[src/rtl/cache_mem_port.sv]
// rtl/cache_mem_port.sv - cache miss/writeback responder serialising onto one memory_async port
//
// Purpose:
//   Accepts the cache's four-phase read and write(back) handshakes and runs them one
//   at a time on a single memory_async master port. Writes win over reads in IDLE so
//   a dirty line is written back before its refill. Every output is registered.
//
// Ports:
//   clk, reset        clock; asynchronous active-low reset
//   c_read_*          cache read request/address in, read data/ack out
//   c_write_*         cache write request/address/data in, write ack out
//   m_enable          memory master_enable
//   m_read_write      1 = read, 0 = write
//   m_addr/m_data_out address and write data, latched at grant
//   m_data_in/m_ack   memory read data and ack
//   error             sticky wait-timeout flag
//
// Configuration:
//   CACHE_MEM_PORT_TIMEOUT_EN  when defined, a 16-bit wait counter aborts a memory
//                              access after TIMEOUT cycles and sets error; otherwise
//                              the port waits for m_ack forever and error is 0.

module cache_mem_port #(
  parameter int WIDTH   = 32,
  parameter int TIMEOUT = 64
) (
  input  logic             clk,
  input  logic             reset,
  input  logic             c_read_req,
  input  logic [WIDTH-1:0] c_read_addr,
  output logic [WIDTH-1:0] c_read_data,
  output logic             c_read_ack,
  input  logic             c_write_req,
  input  logic [WIDTH-1:0] c_write_addr,
  input  logic [WIDTH-1:0] c_write_data,
  output logic             c_write_ack,
  output logic             m_enable,
  output logic             m_read_write,
  output logic [WIDTH-1:0] m_addr,
  output logic [WIDTH-1:0] m_data_out,
  input  logic [WIDTH-1:0] m_data_in,
  input  logic             m_ack,
  output logic             error
);

  localparam logic [2:0] IDLE    = 3'd0;
  localparam logic [2:0] RD      = 3'd1;
  localparam logic [2:0] WR      = 3'd2;
  localparam logic [2:0] RD_DONE = 3'd3;
  localparam logic [2:0] WR_DONE = 3'd4;

  logic [2:0]       state_q, state_d;
  logic [WIDTH-1:0] rdata_q, rdata_d;
  logic             rack_q, rack_d;
  logic             wack_q, wack_d;
  logic             en_q, en_d;
  logic             rw_q, rw_d;
  logic [WIDTH-1:0] addr_q, addr_d;
  logic [WIDTH-1:0] wdata_q, wdata_d;

`ifdef CACHE_MEM_PORT_TIMEOUT_EN
  logic [15:0] wait_q, wait_d;
  logic        err_q, err_d;
  logic        expired;

  // Fires on the TIMEOUT-th cycle spent waiting in RD/WR.
  assign expired = (wait_q == 16'(TIMEOUT - 1));
`endif

  always_comb begin
    state_d = state_q;
    rdata_d = rdata_q;
    rack_d  = rack_q;
    wack_d  = wack_q;
    en_d    = en_q;
    rw_d    = rw_q;
    addr_d  = addr_q;
    wdata_d = wdata_q;
`ifdef CACHE_MEM_PORT_TIMEOUT_EN
    wait_d  = wait_q;
    err_d   = err_q;
`endif
    case (state_q)
      IDLE: begin
        // A stale m_ack (e.g. left over from a reset mid-access) blocks new grants.
        if (!m_ack) begin
          if (c_write_req) begin
            state_d = WR;
            addr_d  = c_write_addr;
            wdata_d = c_write_data;
            en_d    = 1'b1;
            rw_d    = 1'b0;
`ifdef CACHE_MEM_PORT_TIMEOUT_EN
            wait_d  = '0;
`endif
          end else if (c_read_req) begin
            state_d = RD;
            addr_d  = c_read_addr;
            en_d    = 1'b1;
            rw_d    = 1'b1;
`ifdef CACHE_MEM_PORT_TIMEOUT_EN
            wait_d  = '0;
`endif
          end
        end
      end
      RD: begin
        if (m_ack) begin
          rdata_d = m_data_in;
          rack_d  = 1'b1;
          en_d    = 1'b0;
          state_d = RD_DONE;
`ifdef CACHE_MEM_PORT_TIMEOUT_EN
        end else if (expired) begin
          rdata_d = '0;
          rack_d  = 1'b1;
          en_d    = 1'b0;
          err_d   = 1'b1;
          state_d = RD_DONE;
        end else begin
          wait_d  = wait_q + 16'd1;
`endif
        end
      end
      WR: begin
        if (m_ack) begin
          wack_d  = 1'b1;
          en_d    = 1'b0;
          state_d = WR_DONE;
`ifdef CACHE_MEM_PORT_TIMEOUT_EN
        end else if (expired) begin
          wack_d  = 1'b1;
          en_d    = 1'b0;
          err_d   = 1'b1;
          state_d = WR_DONE;
        end else begin
          wait_d  = wait_q + 16'd1;
`endif
        end
      end
      // Finish the four-phase handshake on both sides before going idle.
      RD_DONE: begin
        if (!c_read_req && !m_ack) begin
          rack_d  = 1'b0;
          state_d = IDLE;
        end
      end
      WR_DONE: begin
        if (!c_write_req && !m_ack) begin
          wack_d  = 1'b0;
          state_d = IDLE;
        end
      end
      default: state_d = IDLE;
    endcase
  end

  always_ff @(posedge clk or negedge reset) begin
    if (!reset) begin
      state_q <= IDLE;
      rdata_q <= '0;
      rack_q  <= 1'b0;
      wack_q  <= 1'b0;
      en_q    <= 1'b0;
      rw_q    <= 1'b1;
      addr_q  <= '0;
      wdata_q <= '0;
`ifdef CACHE_MEM_PORT_TIMEOUT_EN
      wait_q  <= '0;
      err_q   <= 1'b0;
`endif
    end else begin
      state_q <= state_d;
      rdata_q <= rdata_d;
      rack_q  <= rack_d;
      wack_q  <= wack_d;
      en_q    <= en_d;
      rw_q    <= rw_d;
      addr_q  <= addr_d;
      wdata_q <= wdata_d;
`ifdef CACHE_MEM_PORT_TIMEOUT_EN
      wait_q  <= wait_d;
      err_q   <= err_d;
`endif
    end
  end

  assign c_read_data  = rdata_q;
  assign c_read_ack   = rack_q;
  assign c_write_ack  = wack_q;
  assign m_enable     = en_q;
  assign m_read_write = rw_q;
  assign m_addr       = addr_q;
  assign m_data_out   = wdata_q;
`ifdef CACHE_MEM_PORT_TIMEOUT_EN
  assign error        = err_q;
`else
  assign error        = 1'b0;
`endif

endmodule

[config.mk]
export PLATFORM = ihp-sg13g2
export DESIGN_NAME = cache_mem_port
export DESIGN_NICKNAME = d
export VERILOG_FILES = /design/src/rtl/cache_mem_port.sv
export SDC_FILE = /design/constraint.sdc
export NUM_CORES = 1
export LEC_CHECK = 0
export ABC_AREA = 1
export BUFFER_PORTS_ARGS = -buffer_cell sg13g2_buf_2
export CAP_MARGIN = 40
export CORE_MARGIN = 30
export CORE_UTILIZATION = 48
export CTS_CLUSTER_SIZE = 6
export DETAILED_ROUTE_END_ITERATION = 8
export GPL_ROUTABILITY_DRIVEN = 0
export MAX_ROUTING_LAYER = Metal4
export PLACE_DENSITY = 0.82
export SLEW_MARGIN = 20
export SYNTH_ARGS = -nofsm -noshare
export SYNTH_HDL_FRONTEND = slang
export SYNTH_SLANG_ARGS = --single-unit
[constraint.sdc]
create_clock -name clk -period 1.24 [get_ports clk]
set_clock_uncertainty 0.2 [all_clocks]
set_input_delay 0.31 -clock clk [delete_from_list [all_inputs] [get_ports clk]]
set_output_delay 0.31 -clock clk [all_outputs]
set_load 0.01 [all_outputs]
# Word-level counts from Yosys, hierarchy flattened
# Cells that the tools add are included.
totals:
  register_bits: 103
  elab_cells: 59
classes:
  eq_ne: 11
  mux: 21
  n_bitwise: 1
  reduce_logical: 18
ops:
  columns: ["op", "count"]
  rows:
  - ["2-to-1 mux 32 bit", 2]
  - ["2-to-1 mux 3 bit", 7]
  - ["case mux 3 bit (5 select lines)", 1]
  - ["AND reduction 3 bit", 4]
  - ["inequality test 2 bit (second input constant)", 5]
  - ["2-to-1 mux 1 bit", 8]
  - ["nonzero test 2 bit", 4]
  - ["== test 3 x 2 -> 1 bit (second input constant)", 2]
  - ["case mux 1 bit (2 select lines)", 3]
  - ["AND reduction 6 bit", 1]
  - ["AND reduction 4 bit", 1]
  - ["== test 3 x 1 -> 1 bit (second input constant)", 1]
  - ["== test 3 bit (second input constant)", 1]
  - ["logical NOT 1 bit", 3]
  - ["logical NOT 3 bit", 1]
  - ["inequality test 3 bit (second input constant)", 1]
  - ["logical AND 1 bit", 2]
  - ["inequality test 2 x 1 -> 1 bit (second input constant)", 1]
  - ["AND reduction 2 bit", 1]
  - ["OR reduction 2 bit", 1]
  - ["inverter 1 bit", 1]

# Depth between registers and ports, before layout
# Gate-level depths: netlist of run 1.
logic_depth:
  ltp_word: 4
  ltp_mapped: 9
  ltp_nobuf: 8

# Least setup slack after synthesis of run 1
# Ideal clock, no wire load.
synth_timing:
  kind: "in2reg"
  from: "input c_write_req"
  to: "register wdata_q[10] (netlist: m_data_out[10])"
  required_ns: 0.913
  path_buffers: 2
  setup_slack_ns: 0.082
  arrival_ns: 0.831
  path_stages: 9
  cell_sequence: "nor2_1 > nor2_2 > nand2_2 > inv_1 > nand2_1 > buf_4 > buf_4 > nand2_1 > o21ai_1"
synth_via:
  elab_chain_len: 1
synth_rtl:
  columns: ["item", "line", "source"]
  rows:
  - ["from (decl)", "33", "input logic c_write_req,"]
  - ["AND reduction 3 bit (no source line)", null, null]
  - ["to (signal assigned)", "180", "wdata_q <= wdata_d;"]
  - ["to (decl)", "59", "logic [WIDTH-1:0] wdata_q, wdata_d;"]
# No other way between the ends.
# A chain may end at the register's enable or synchronous reset.

# Worst setup path in the final report of run 1
layout_timing:
  from: "input c_write_addr[0]"
  to: "register addr_q[0] (netlist: m_addr[0])"
layout_via:
  elab_chain_len: 1
layout_rtl:
  columns: ["item", "line", "source"]
  rows:
  - ["from (decl)", "34", "input logic [WIDTH-1:0] c_write_addr,"]
  - ["2-to-1 mux 32 bit", "87", "if (c_write_req) begin"]
  - ["to (signal assigned)", "179", "addr_q <= addr_d;"]
  - ["to (decl)", "58", "logic [WIDTH-1:0] addr_q, addr_d;"]
# No other way between the ends.

==> metrics, run 1 <==
Mean Syn Cell Area=between 15 and 20 µm²; clock sinks=approximately 100; critical path depth in cells=5; die area=roughly 36000 µm²; Setup CP Type=in -> reg; Final nets=slightly below 1000; largest net degree at the start of global routing=17; maximum VDD drop=0.0130 V; CP endpoint kind=flop; min cycle time layout=around 1.3 ns; Initial Util=0.487; R2R Path Start=state_q[2]$_DFFE_PN0P_; row cnt=34; top cell type's share of synthesized area=0.622; port bufs=around 230; pin slew with the least headroom to its limit=around 0.24 ns; status=finished with violations; final worst path period share=1.05; pins over their fanout limit=1; clk slew on worst S/H paths=roughly 0.040 ns; total of max-cap violations=0; synth warn=1; Slew Viols, Final=0; GRT Util Overall=0.133; R2R depth=6; DR pass1 iterations=5; # setup viols final=1; Well Taps=0; core area=about 17000 µm²; Worst setup SP type=input port; crit path DAT=about 1.3 ns; vias in the first global route=4658; failing checks=fanout limit, setup timing; FF+latch count, synth=roughly 100; area leader, netlist=dfrbpq_1; Finished Layout Cells=around 840; Rel. slew slack=0.905; WP data required=around 1.3 ns; Placed Instances=728; die width=roughly 190 µm; CP Capture Point=m_addr[0]$_DFFE_PN0P_; final hold vios=0; residual DRC count=0; most frequent cells in the layout=250 x buf_2, 101 x dfrbpq_1, 98 x o21ai_1; root buffer cell=buf_4; via count=approximately 4700; setup slack after layout=-0.0653 ns; CP Launch Point=c_write_addr[0]; min-delay worst type=in -> reg; r2r setup slk=~0.02 ns; synth unique cells=19; most common cell after layout, fill and taps aside=buf_2; Num CTS Buffers=17; gr ovfl total=0; Worst path slowest cell=dlygate4sd3_1; Routed wire per std cell=roughly 32 µm; Gate Count Post-Synth=439; htree depth=4; FF-to-FF End=c_read_data[29]$_DFFE_PN0P_; # IOs=around 230; critical path cell sequence=dlygate4sd3_1 > buf_2 > o21ai_1 > dlygate4sd3_1 > o21ai_1; Die Height=190 µm; dpl hpwl=19800 µm; via/cell ratio=around 5.6; crit-path max FO=1; Seq/Total Area, Yosys=0.622; Worst-Skew Late Latency=0.34 ns; delay-heaviest family, CP=buffers and inverters; Pwr Density=about 1000 nW/µm²; synthesized cell area=roughly 8100 µm²; fmax=0.766 GHz; clock tree from TritonCTS=built; initial antenna violation count=0; Max clock buf depth=2; Routed WL=26600 µm; Fillers=~650; Post-DRT Antenna Nets=0; CP bufs+invs=3; top post-synthesis cells by area=dfrbpq_1 62%, o21ai_1 11%, mux2_1 7.2%; ANT cells=0; static leakage=0.377 µW; Hold Startpoint=c_write_addr[30]; Synth Net Count=around 570; CP peak stage delay=about 0.42 ns; synthesis-to-finish area growth=56.4%; RSZ-0062 raised after global routing=true; WHS=0.0141 ns; layout cell share with drive strength beyond 1=0.353; first-pass GRT wire length=37600 µm; Iter 0 DRT Violations=~330
stage by stage:
stage | util | area [µm²] | power (µW) | setup TNS (ns) | setup slack, ns
2_1_floorplan | - | 8120 | 8870 | 0 | 0.0822
3_3_place_gp | 0.649 | 10800 | 10900 | -2.89 | -0.0865
3_5_place_dp | 0.651 | 10800 | 11100 | -7.18 | -0.264
4_1_cts | 0.752 | 12500 | 13100 | 0 | 0.00877
5_1_grt | 0.762 | 12700 | 13800 | -0.137 | -0.0337
6_report | 0.762 | 12700 | 13200 | -0.0653 | -0.0653
how the worst min path moves through the flow:
stage / end / slack (ns) / depth (start not counted)
finish: m_addr[30]$_DFFE_PN0P_ / 0.01 / 3
global route: m_addr[27]$_DFFE_PN0P_ / 0.006 / 3
CTS: m_addr[3]$_DFFE_PN0P_ / 0.0009 / 3
detailed placement: m_addr[28]$_DFFE_PN0P_ / 0.08 / 2
global placement: m_data_out[0]$_DFFE_PN0P_ / 0.08 / 2
floorplan: c_read_ack$_DFFE_PN0P_ / 0.09 / 2
Yosys cell counts (all sizes together):
cell and n:
mux2 32, o21ai 98, nor2 14, nor2b 2
a21oi 1, nor3 2, tielo 1, buf 26
dfrbpq 103, a22oi 1, nand2 80, nand2b 35
nand3 3, inv 41
registers in the layout, summed over array words and instances, names as in the netlist:
register,cells
m_addr,32
c_read_data,32
c_read_ack,1
m_data_out,32
m_read_write,1
state_q,3
c_write_ack,1
m_enable,1
layer usage:
metal   track usage  routed length, µm
Metal2        0.276              15900
Metal3        0.120               9410
Metal4      0.00603               1320
Metal5            -                  0
worst min-delay path, stage by stage:
cell and delay [ns]:
buf_2 0.06, o21ai_1 0.09, o21ai_1 0.06
what timing repair did:
item | CTS | global route
endpoints found under the setup margin | 13 | 26
endpoints found under the hold margin | 75 | 6
setup buffers | 0 | 3
gates cloned | 0 | 0
resized for setup | 5 | 8
hold buffers | 75 | 7
pin swaps | 0 | 3
power by group:
part	total [µW]	internal, µW	switching, µW
registers	7350	6740	607
clock network	1810	997	812
logic	4010	1980	2030
layout make-up:
| cell class | count | area (µm²) | share of cell area |
|---|---|---|---|
| multi-input cells | 268 | 2580 | 0.203 |
| tie cells | 1 | 7.26 | 0.000572 |
| clock buffers | 17 | 392 | 0.0309 |
| clock inverters | 9 | 49.0 | 0.00386 |
| inverters | 41 | 225 | 0.0177 |
| repair buffers | 400 | 4390 | 0.346 |
| flip-flops and latches | 103 | 5050 | 0.398 |
logic make-up (layout without fill, tap and decap cells):
logic type | after synthesis | count (layout) | synth area share
compound gates | 100 | 100 | 0.112
buf+inv | 67 | 467 | 0.0606
other cells | 1 | 1 | 0.000894
flops | 103 | 103 | 0.622
simple gates | 136 | 136 | 0.133
mux | 32 | 32 | 0.0715
Power figures use the tool's default switching activity.
==> run 2: changes to the inputs <==
--- a/config.mk
+++ b/config.mk
@@ -15,6 +15,7 @@
 export GPL_ROUTABILITY_DRIVEN = 0
 export MAX_ROUTING_LAYER = Metal4
 export PLACE_DENSITY = 0.82
+export SKIP_CTS_REPAIR_TIMING = 1
 export SLEW_MARGIN = 20
 export SYNTH_ARGS = -nofsm -noshare
 export SYNTH_HDL_FRONTEND = slang
==> run 2 against run 1 <==
  * The run ends with hold timing, fanout limit, setup timing unresolved
  * First-iteration DRC count grew 2.8%
  * Cell count shrank 0.48%
  * Final area shrank 0.51%
  * Die area is the same
  * Core utilization shrank 0.39 points
  * Non-clock buffer count shrank 4
  * Critical path type unchanged
  * Largest cell class unchanged
==> metrics, run 2 (synthesis gave the netlist of run 1 again) <==
status=finished with violations; failing checks=hold timing, fanout limit, setup timing; ANT cells=0; most common cell after layout, fill and taps aside=buf_2; Routed wire per std cell=around 32 µm; Worst setup SP type=input port; first-pass GRT wire length=between 30000 and 40000 µm; root buffer cell=buf_4; Final nets=961; initial antenna violation count=0; DR pass1 iterations=5; layout cell share with drive strength beyond 1=0.354; core area=between 15000 and 20000 µm²; # setup viols final=1; CP bufs+invs=3; Die Height=~190 µm; via/cell ratio=~5.6; RSZ-0062 raised after global routing=true; Sum Neg Setup Slack=-0.0818 ns; R2R depth=6; Post-DRT Antenna Nets=0; FF-to-FF End=c_read_data[16]$_DFFE_PN0P_; maximum VDD drop=roughly 0.015 V; die area=roughly 36000 µm²; final hold vios=1; fin util=0.758; dpl hpwl=approximately 20000 µm; WHS=-0.00497 ns; Num CTS Buffers=17; gr ovfl total=0; total of max-cap violations=0; Rel. slew slack=0.907; delay-heaviest family, CP=buffers and inverters; crit path DAT=approximately 1.3 ns; R2R Path Start=state_q[2]$_DFFE_PN0P_; via count=around 4700; Hold Path End=m_addr[20]$_DFFE_PN0P_; clk slew on worst S/H paths=approximately 0.04 ns; Slew Viols, Final=0; residual DRC count=0; Worst-Skew Late Latency=between 0.3 and 0.4 ns; Iter 0 DRT Violations=between 300 and 400; Hold Startpoint=c_write_addr[20]; Worst path slowest cell=dlygate4sd3_1; htree depth=4; GRT Util Overall=0.115; pins over their fanout limit=1; hold depth=3; Well Taps=0; die width=~190 µm; r2r setup slk=roughly 0.030 ns; fmax=between 0.7 and 0.8 GHz; CP endpoint kind=flop; largest net degree at the start of global routing=17; Setup CP Type=in -> reg; setup slack after layout=-0.0818 ns; Pwr Density=around 1000 nW/µm²; dpl cell area=10800 µm²; Routed WL=roughly 27000 µm; WP data required=1.26 ns; Initial Util=0.487; # IOs=~230; pin slew with the least headroom to its limit=roughly 0.23 ns; CP peak stage delay=between 0.4 and 0.5 ns; critical path cell sequence=dlygate4sd3_1 > buf_2 > o21ai_1 > dlygate4sd3_1 > o21ai_1; final worst path period share=1.07; synthesis-to-finish area growth=55.6%; clock tree from TritonCTS=built; crit-path max FO=1; port bufs=about 230; min cycle time layout=~1.3 ns; vias in the first global route=4240; most frequent cells in the layout=250 x buf_2, 101 x dfrbpq_1, 98 x o21ai_1; Max clock buf depth=2; row cnt=34; static leakage=between 0.3 and 0.4 µW; min-delay worst type=in -> reg; post-route cell area=approximately 13000 µm²; clock sinks=between 100 and 150
==> run 2: cell count changes in the layout (fill, tap and decap cells not counted), sizes merged <==
cell	delta
dlygate4sd3	-4
==> run 2: area by class of cell <==
class / count / area, µm²
sequential: 103 / 5050
timing repair buffer: 396 / 4320
fill: 653 / 4030
multi-input combinational: 268 / 2580
clock buffer: 17 / 392
inverter: 41 / 225
clock inverter: 9 / 49.0
tie: 1 / 7.26
==> run 2: how the worst max path moves through the flow <==
stage | startpoint | to | depth (start not counted)
6_report | c_write_addr[0] | m_addr[0]$_DFFE_PN0P_ | 5
5_1_grt | c_write_addr[0] | m_addr[0]$_DFFE_PN0P_ | 5
4_1_cts | state_q[1]$_DFFE_PN0P_ | m_data_out[13]$_DFFE_PN0P_ | 9
3_5_place_dp | c_write_req | m_data_out[13]$_DFFE_PN0P_ | 11
3_3_place_gp | c_write_req | m_data_out[11]$_DFFE_PN0P_ | 10
2_1_floorplan | c_write_req | m_data_out[10]$_DFFE_PN0P_ | 9
==> run 2: power by group <==
group          switching [µW]  internal (µW)
sequential                608           6740
clock                     803            996
combinational            2030           1980
==> run 2: per-stage QoR <==
step                worst slack (ns)  cells  total power [µW]
floorplan                     0.0822    439              8870
global route                 -0.0521    835             13700
CTS                          -0.0829    754             12900
finish                       -0.0818    835             13100
detailed placement            -0.264    728             11100
global placement             -0.0865    722             10900
==> run 2: metal layers <==
layer / global-route usage / vias up / wire length, µm
Metal1: - / 2287 / -
Metal4: 0.00504 / 0 / 1240
Metal3: 0.114 / 174 / 9410
Metal2: 0.228 / 2216 / 16100
Metal5: - / - / 0
==> run 2: worst reg2reg max path, stage by stage, from the launching register on <==
cell and delay [ns]:
dfrbpq_2 0.21, buf_1 0.08, nor2_2 0.10, nand3_1 0.10
buf_4 0.13, buf_4 0.12, mux2_1 0.15
==> run 3: changes to the inputs <==
--- a/config.mk
+++ b/config.mk
@@ -7,14 +7,14 @@
 export LEC_CHECK = 0
 export ABC_AREA = 1
 export BUFFER_PORTS_ARGS = -buffer_cell sg13g2_buf_2
-export CAP_MARGIN = 40
 export CORE_MARGIN = 30
 export CORE_UTILIZATION = 48
-export CTS_CLUSTER_SIZE = 6
+export CTS_CLUSTER_SIZE = 5
 export DETAILED_ROUTE_END_ITERATION = 8
 export GPL_ROUTABILITY_DRIVEN = 0
 export MAX_ROUTING_LAYER = Metal4
 export PLACE_DENSITY = 0.82
+export SETUP_SLACK_MARGIN = 0.5
 export SKIP_CTS_REPAIR_TIMING = 1
 export SLEW_MARGIN = 20
 export SYNTH_ARGS = -nofsm -noshare
==> run 3 against run 2 <==
  * The flow finishes with violations (hold timing, fanout limit)
  * Maximum frequency up 8.7%
  * Via count up 2.2%
  * Highest routed layer unchanged
  * Register-to-register slack about the same
  * Die area unchanged
  * Sequential share of layout area down 2.1 points
==> metrics, run 3 (synthesis gave the netlist of run 1 again) <==
Well Taps=0; Metal3 routed WL=~11000 µm; final worst path period share=0.981; Max clock buf depth=2; vias in the first global route=4204; dpl hpwl=19500 µm; Pwr Density=between 1000 and 1500 nW/µm²; DR pass1 iterations=5; Worst setup SP type=flop; Hold Path End=m_data_out[26]$_DFFE_PN0P_; R2R depth=9; pin slew with the least headroom to its limit=0.189 ns; via count=about 4800; crit-path max FO=8; min-delay worst type=in -> reg; wl on Metal2=roughly 16000 µm; RSZ-0062 raised after global routing=true; Final nets=a little under 1000; Initial Util=0.487; Placed Instances=716; Hold Startpoint=c_write_data[26]; layout cell share with drive strength beyond 1=0.477; R2R Path Start=state_q[1]$_DFFE_PN0P_; Fillers=561; Worst-Skew Late Latency=around 0.33 ns; row cnt=34; fmax=just over 0.8 GHz; die width=approximately 190 µm; Metal4 WL=roughly 1400 µm; maximum VDD drop=approximately 0.015 V; critical path cell sequence=nor3_2 > nand2_2 > inv_2 > nand2_2 > buf_8 > buf_16 > buf_16 > nand2_1 > o21ai_1; clk slew on worst S/H paths=~0.040 ns; post-route cell area=between 10000 and 15000 µm²; Slew Viols, Final=0; hold depth=3; Setup CP Type=reg -> reg; Reg area=5160 µm²; Post-DRT Antenna Nets=0; initial antenna violation count=0; most frequent cells in the layout=193 x buf_2, 112 x buf_1, 101 x buf_8; clock tree from TritonCTS=built; crit path DAT=1.23 ns; port bufs=between 200 and 250; via/cell ratio=about 5.7; Num CTS Buffers=17; WHS=-0.0605 ns; WP data required=1.26 ns; Multi-input gate area=between 2000 and 3000 µm²; # IOs=roughly 230; fin util=0.816; CP peak stage delay=approximately 0.2 ns; Die Height=between 150 and 200 µm; static leakage=around 0.35 µW; most common cell after layout, fill and taps aside=buf_2; total of max-cap violations=0; Routed wire per std cell=around 34 µm; Finished Layout Cells=roughly 840; htree depth=4; clock sinks=roughly 100; largest net degree at the start of global routing=17; Iter 0 DRT Violations=about 430; pins over their fanout limit=1; first-pass GRT wire length=~32000 µm; FF-to-FF End=m_data_out[25]$_DFFE_PN0P_; final hold vios=61; die area=36100 µm²; r2r setup slk=0.02 ns; gr ovfl total=0; synthesis-to-finish area growth=67.6%; residual DRC count=0; core area=~17000 µm²; # setup viols final=0; ANT cells=0; Worst path slowest cell=dfrbpq_2; Sum Neg Setup Slack=0 ns; dpl cell area=around 11000 µm²; root buffer cell=buf_4; failing checks=hold timing, fanout limit; status=finished with violations; GRT Util Overall=0.114; Rel. slew slack=0.925; Routed WL=about 28000 µm; CP endpoint kind=flop; min cycle time layout=1.22 ns
==> run 3: layer usage <==
metal	track usage	part of all wire
Metal3	0.133	0.40
Metal4	0	0.048
Metal5	-	0
Metal2	0.202	0.55
==> run 3: worst max-delay path by stage <==
stage                                       endpoint  slack (ns)                    from  cells after the start
after floorplan            m_data_out[2]$_DFFE_PN0P_        0.12             c_write_req                      8
after global placement    m_data_out[19]$_DFFE_PN0P_       -0.04             c_write_req                      9
after detailed placement  m_data_out[12]$_DFFE_PN0P_       -0.19             c_write_req                     10
after CTS                 m_data_out[12]$_DFFE_PN0P_       -0.08  state_q[2]$_DFFE_PN0P_                      8
after global routing      m_data_out[25]$_DFFE_PN0P_       -0.05  state_q[1]$_DFFE_PN0P_                      9
final                     m_data_out[25]$_DFFE_PN0P_        0.02  state_q[1]$_DFFE_PN0P_                      9
==> run 3: critical path: cells and delay by family (launching register included) <==
kind	cells	cell delay (ns)
DFF	1	0.20
and+or+nand+nor	4	0.30
AOI/OAI and AO/OA	1	0.07
buffers and inverters	4	0.32
==> run 3: area by class of cell <==
| class | instances | area share |
|---|---|---|
| clock buffers | 17 | 0.0288 |
| clock inverters | 9 | 0.00360 |
| inverters | 41 | 0.0179 |
| repair buffers | 405 | 0.375 |
| flip-flops and latches | 103 | 0.379 |
| multi-input cells | 268 | 0.195 |
| tie cells | 1 | 0.000534 |
==> run 3: through the flow <==
step | worst slack [ns] | total power [µW]
floorplan | 0.120 | 9030
global placement | -0.0351 | 11000
detailed placement | -0.191 | 11200
CTS | -0.0791 | 13000
global route | -0.0537 | 16500
finish | 0.0235 | 15800
==> run 3: power by group <==
part | switching (µW) | total [µW] | internal (µW)
registers | 769 | 7690 | 6920
logic | 2460 | 6290 | 3830
clock network | 867 | 1860 | 996
total | 4090 | 15800 | 11700
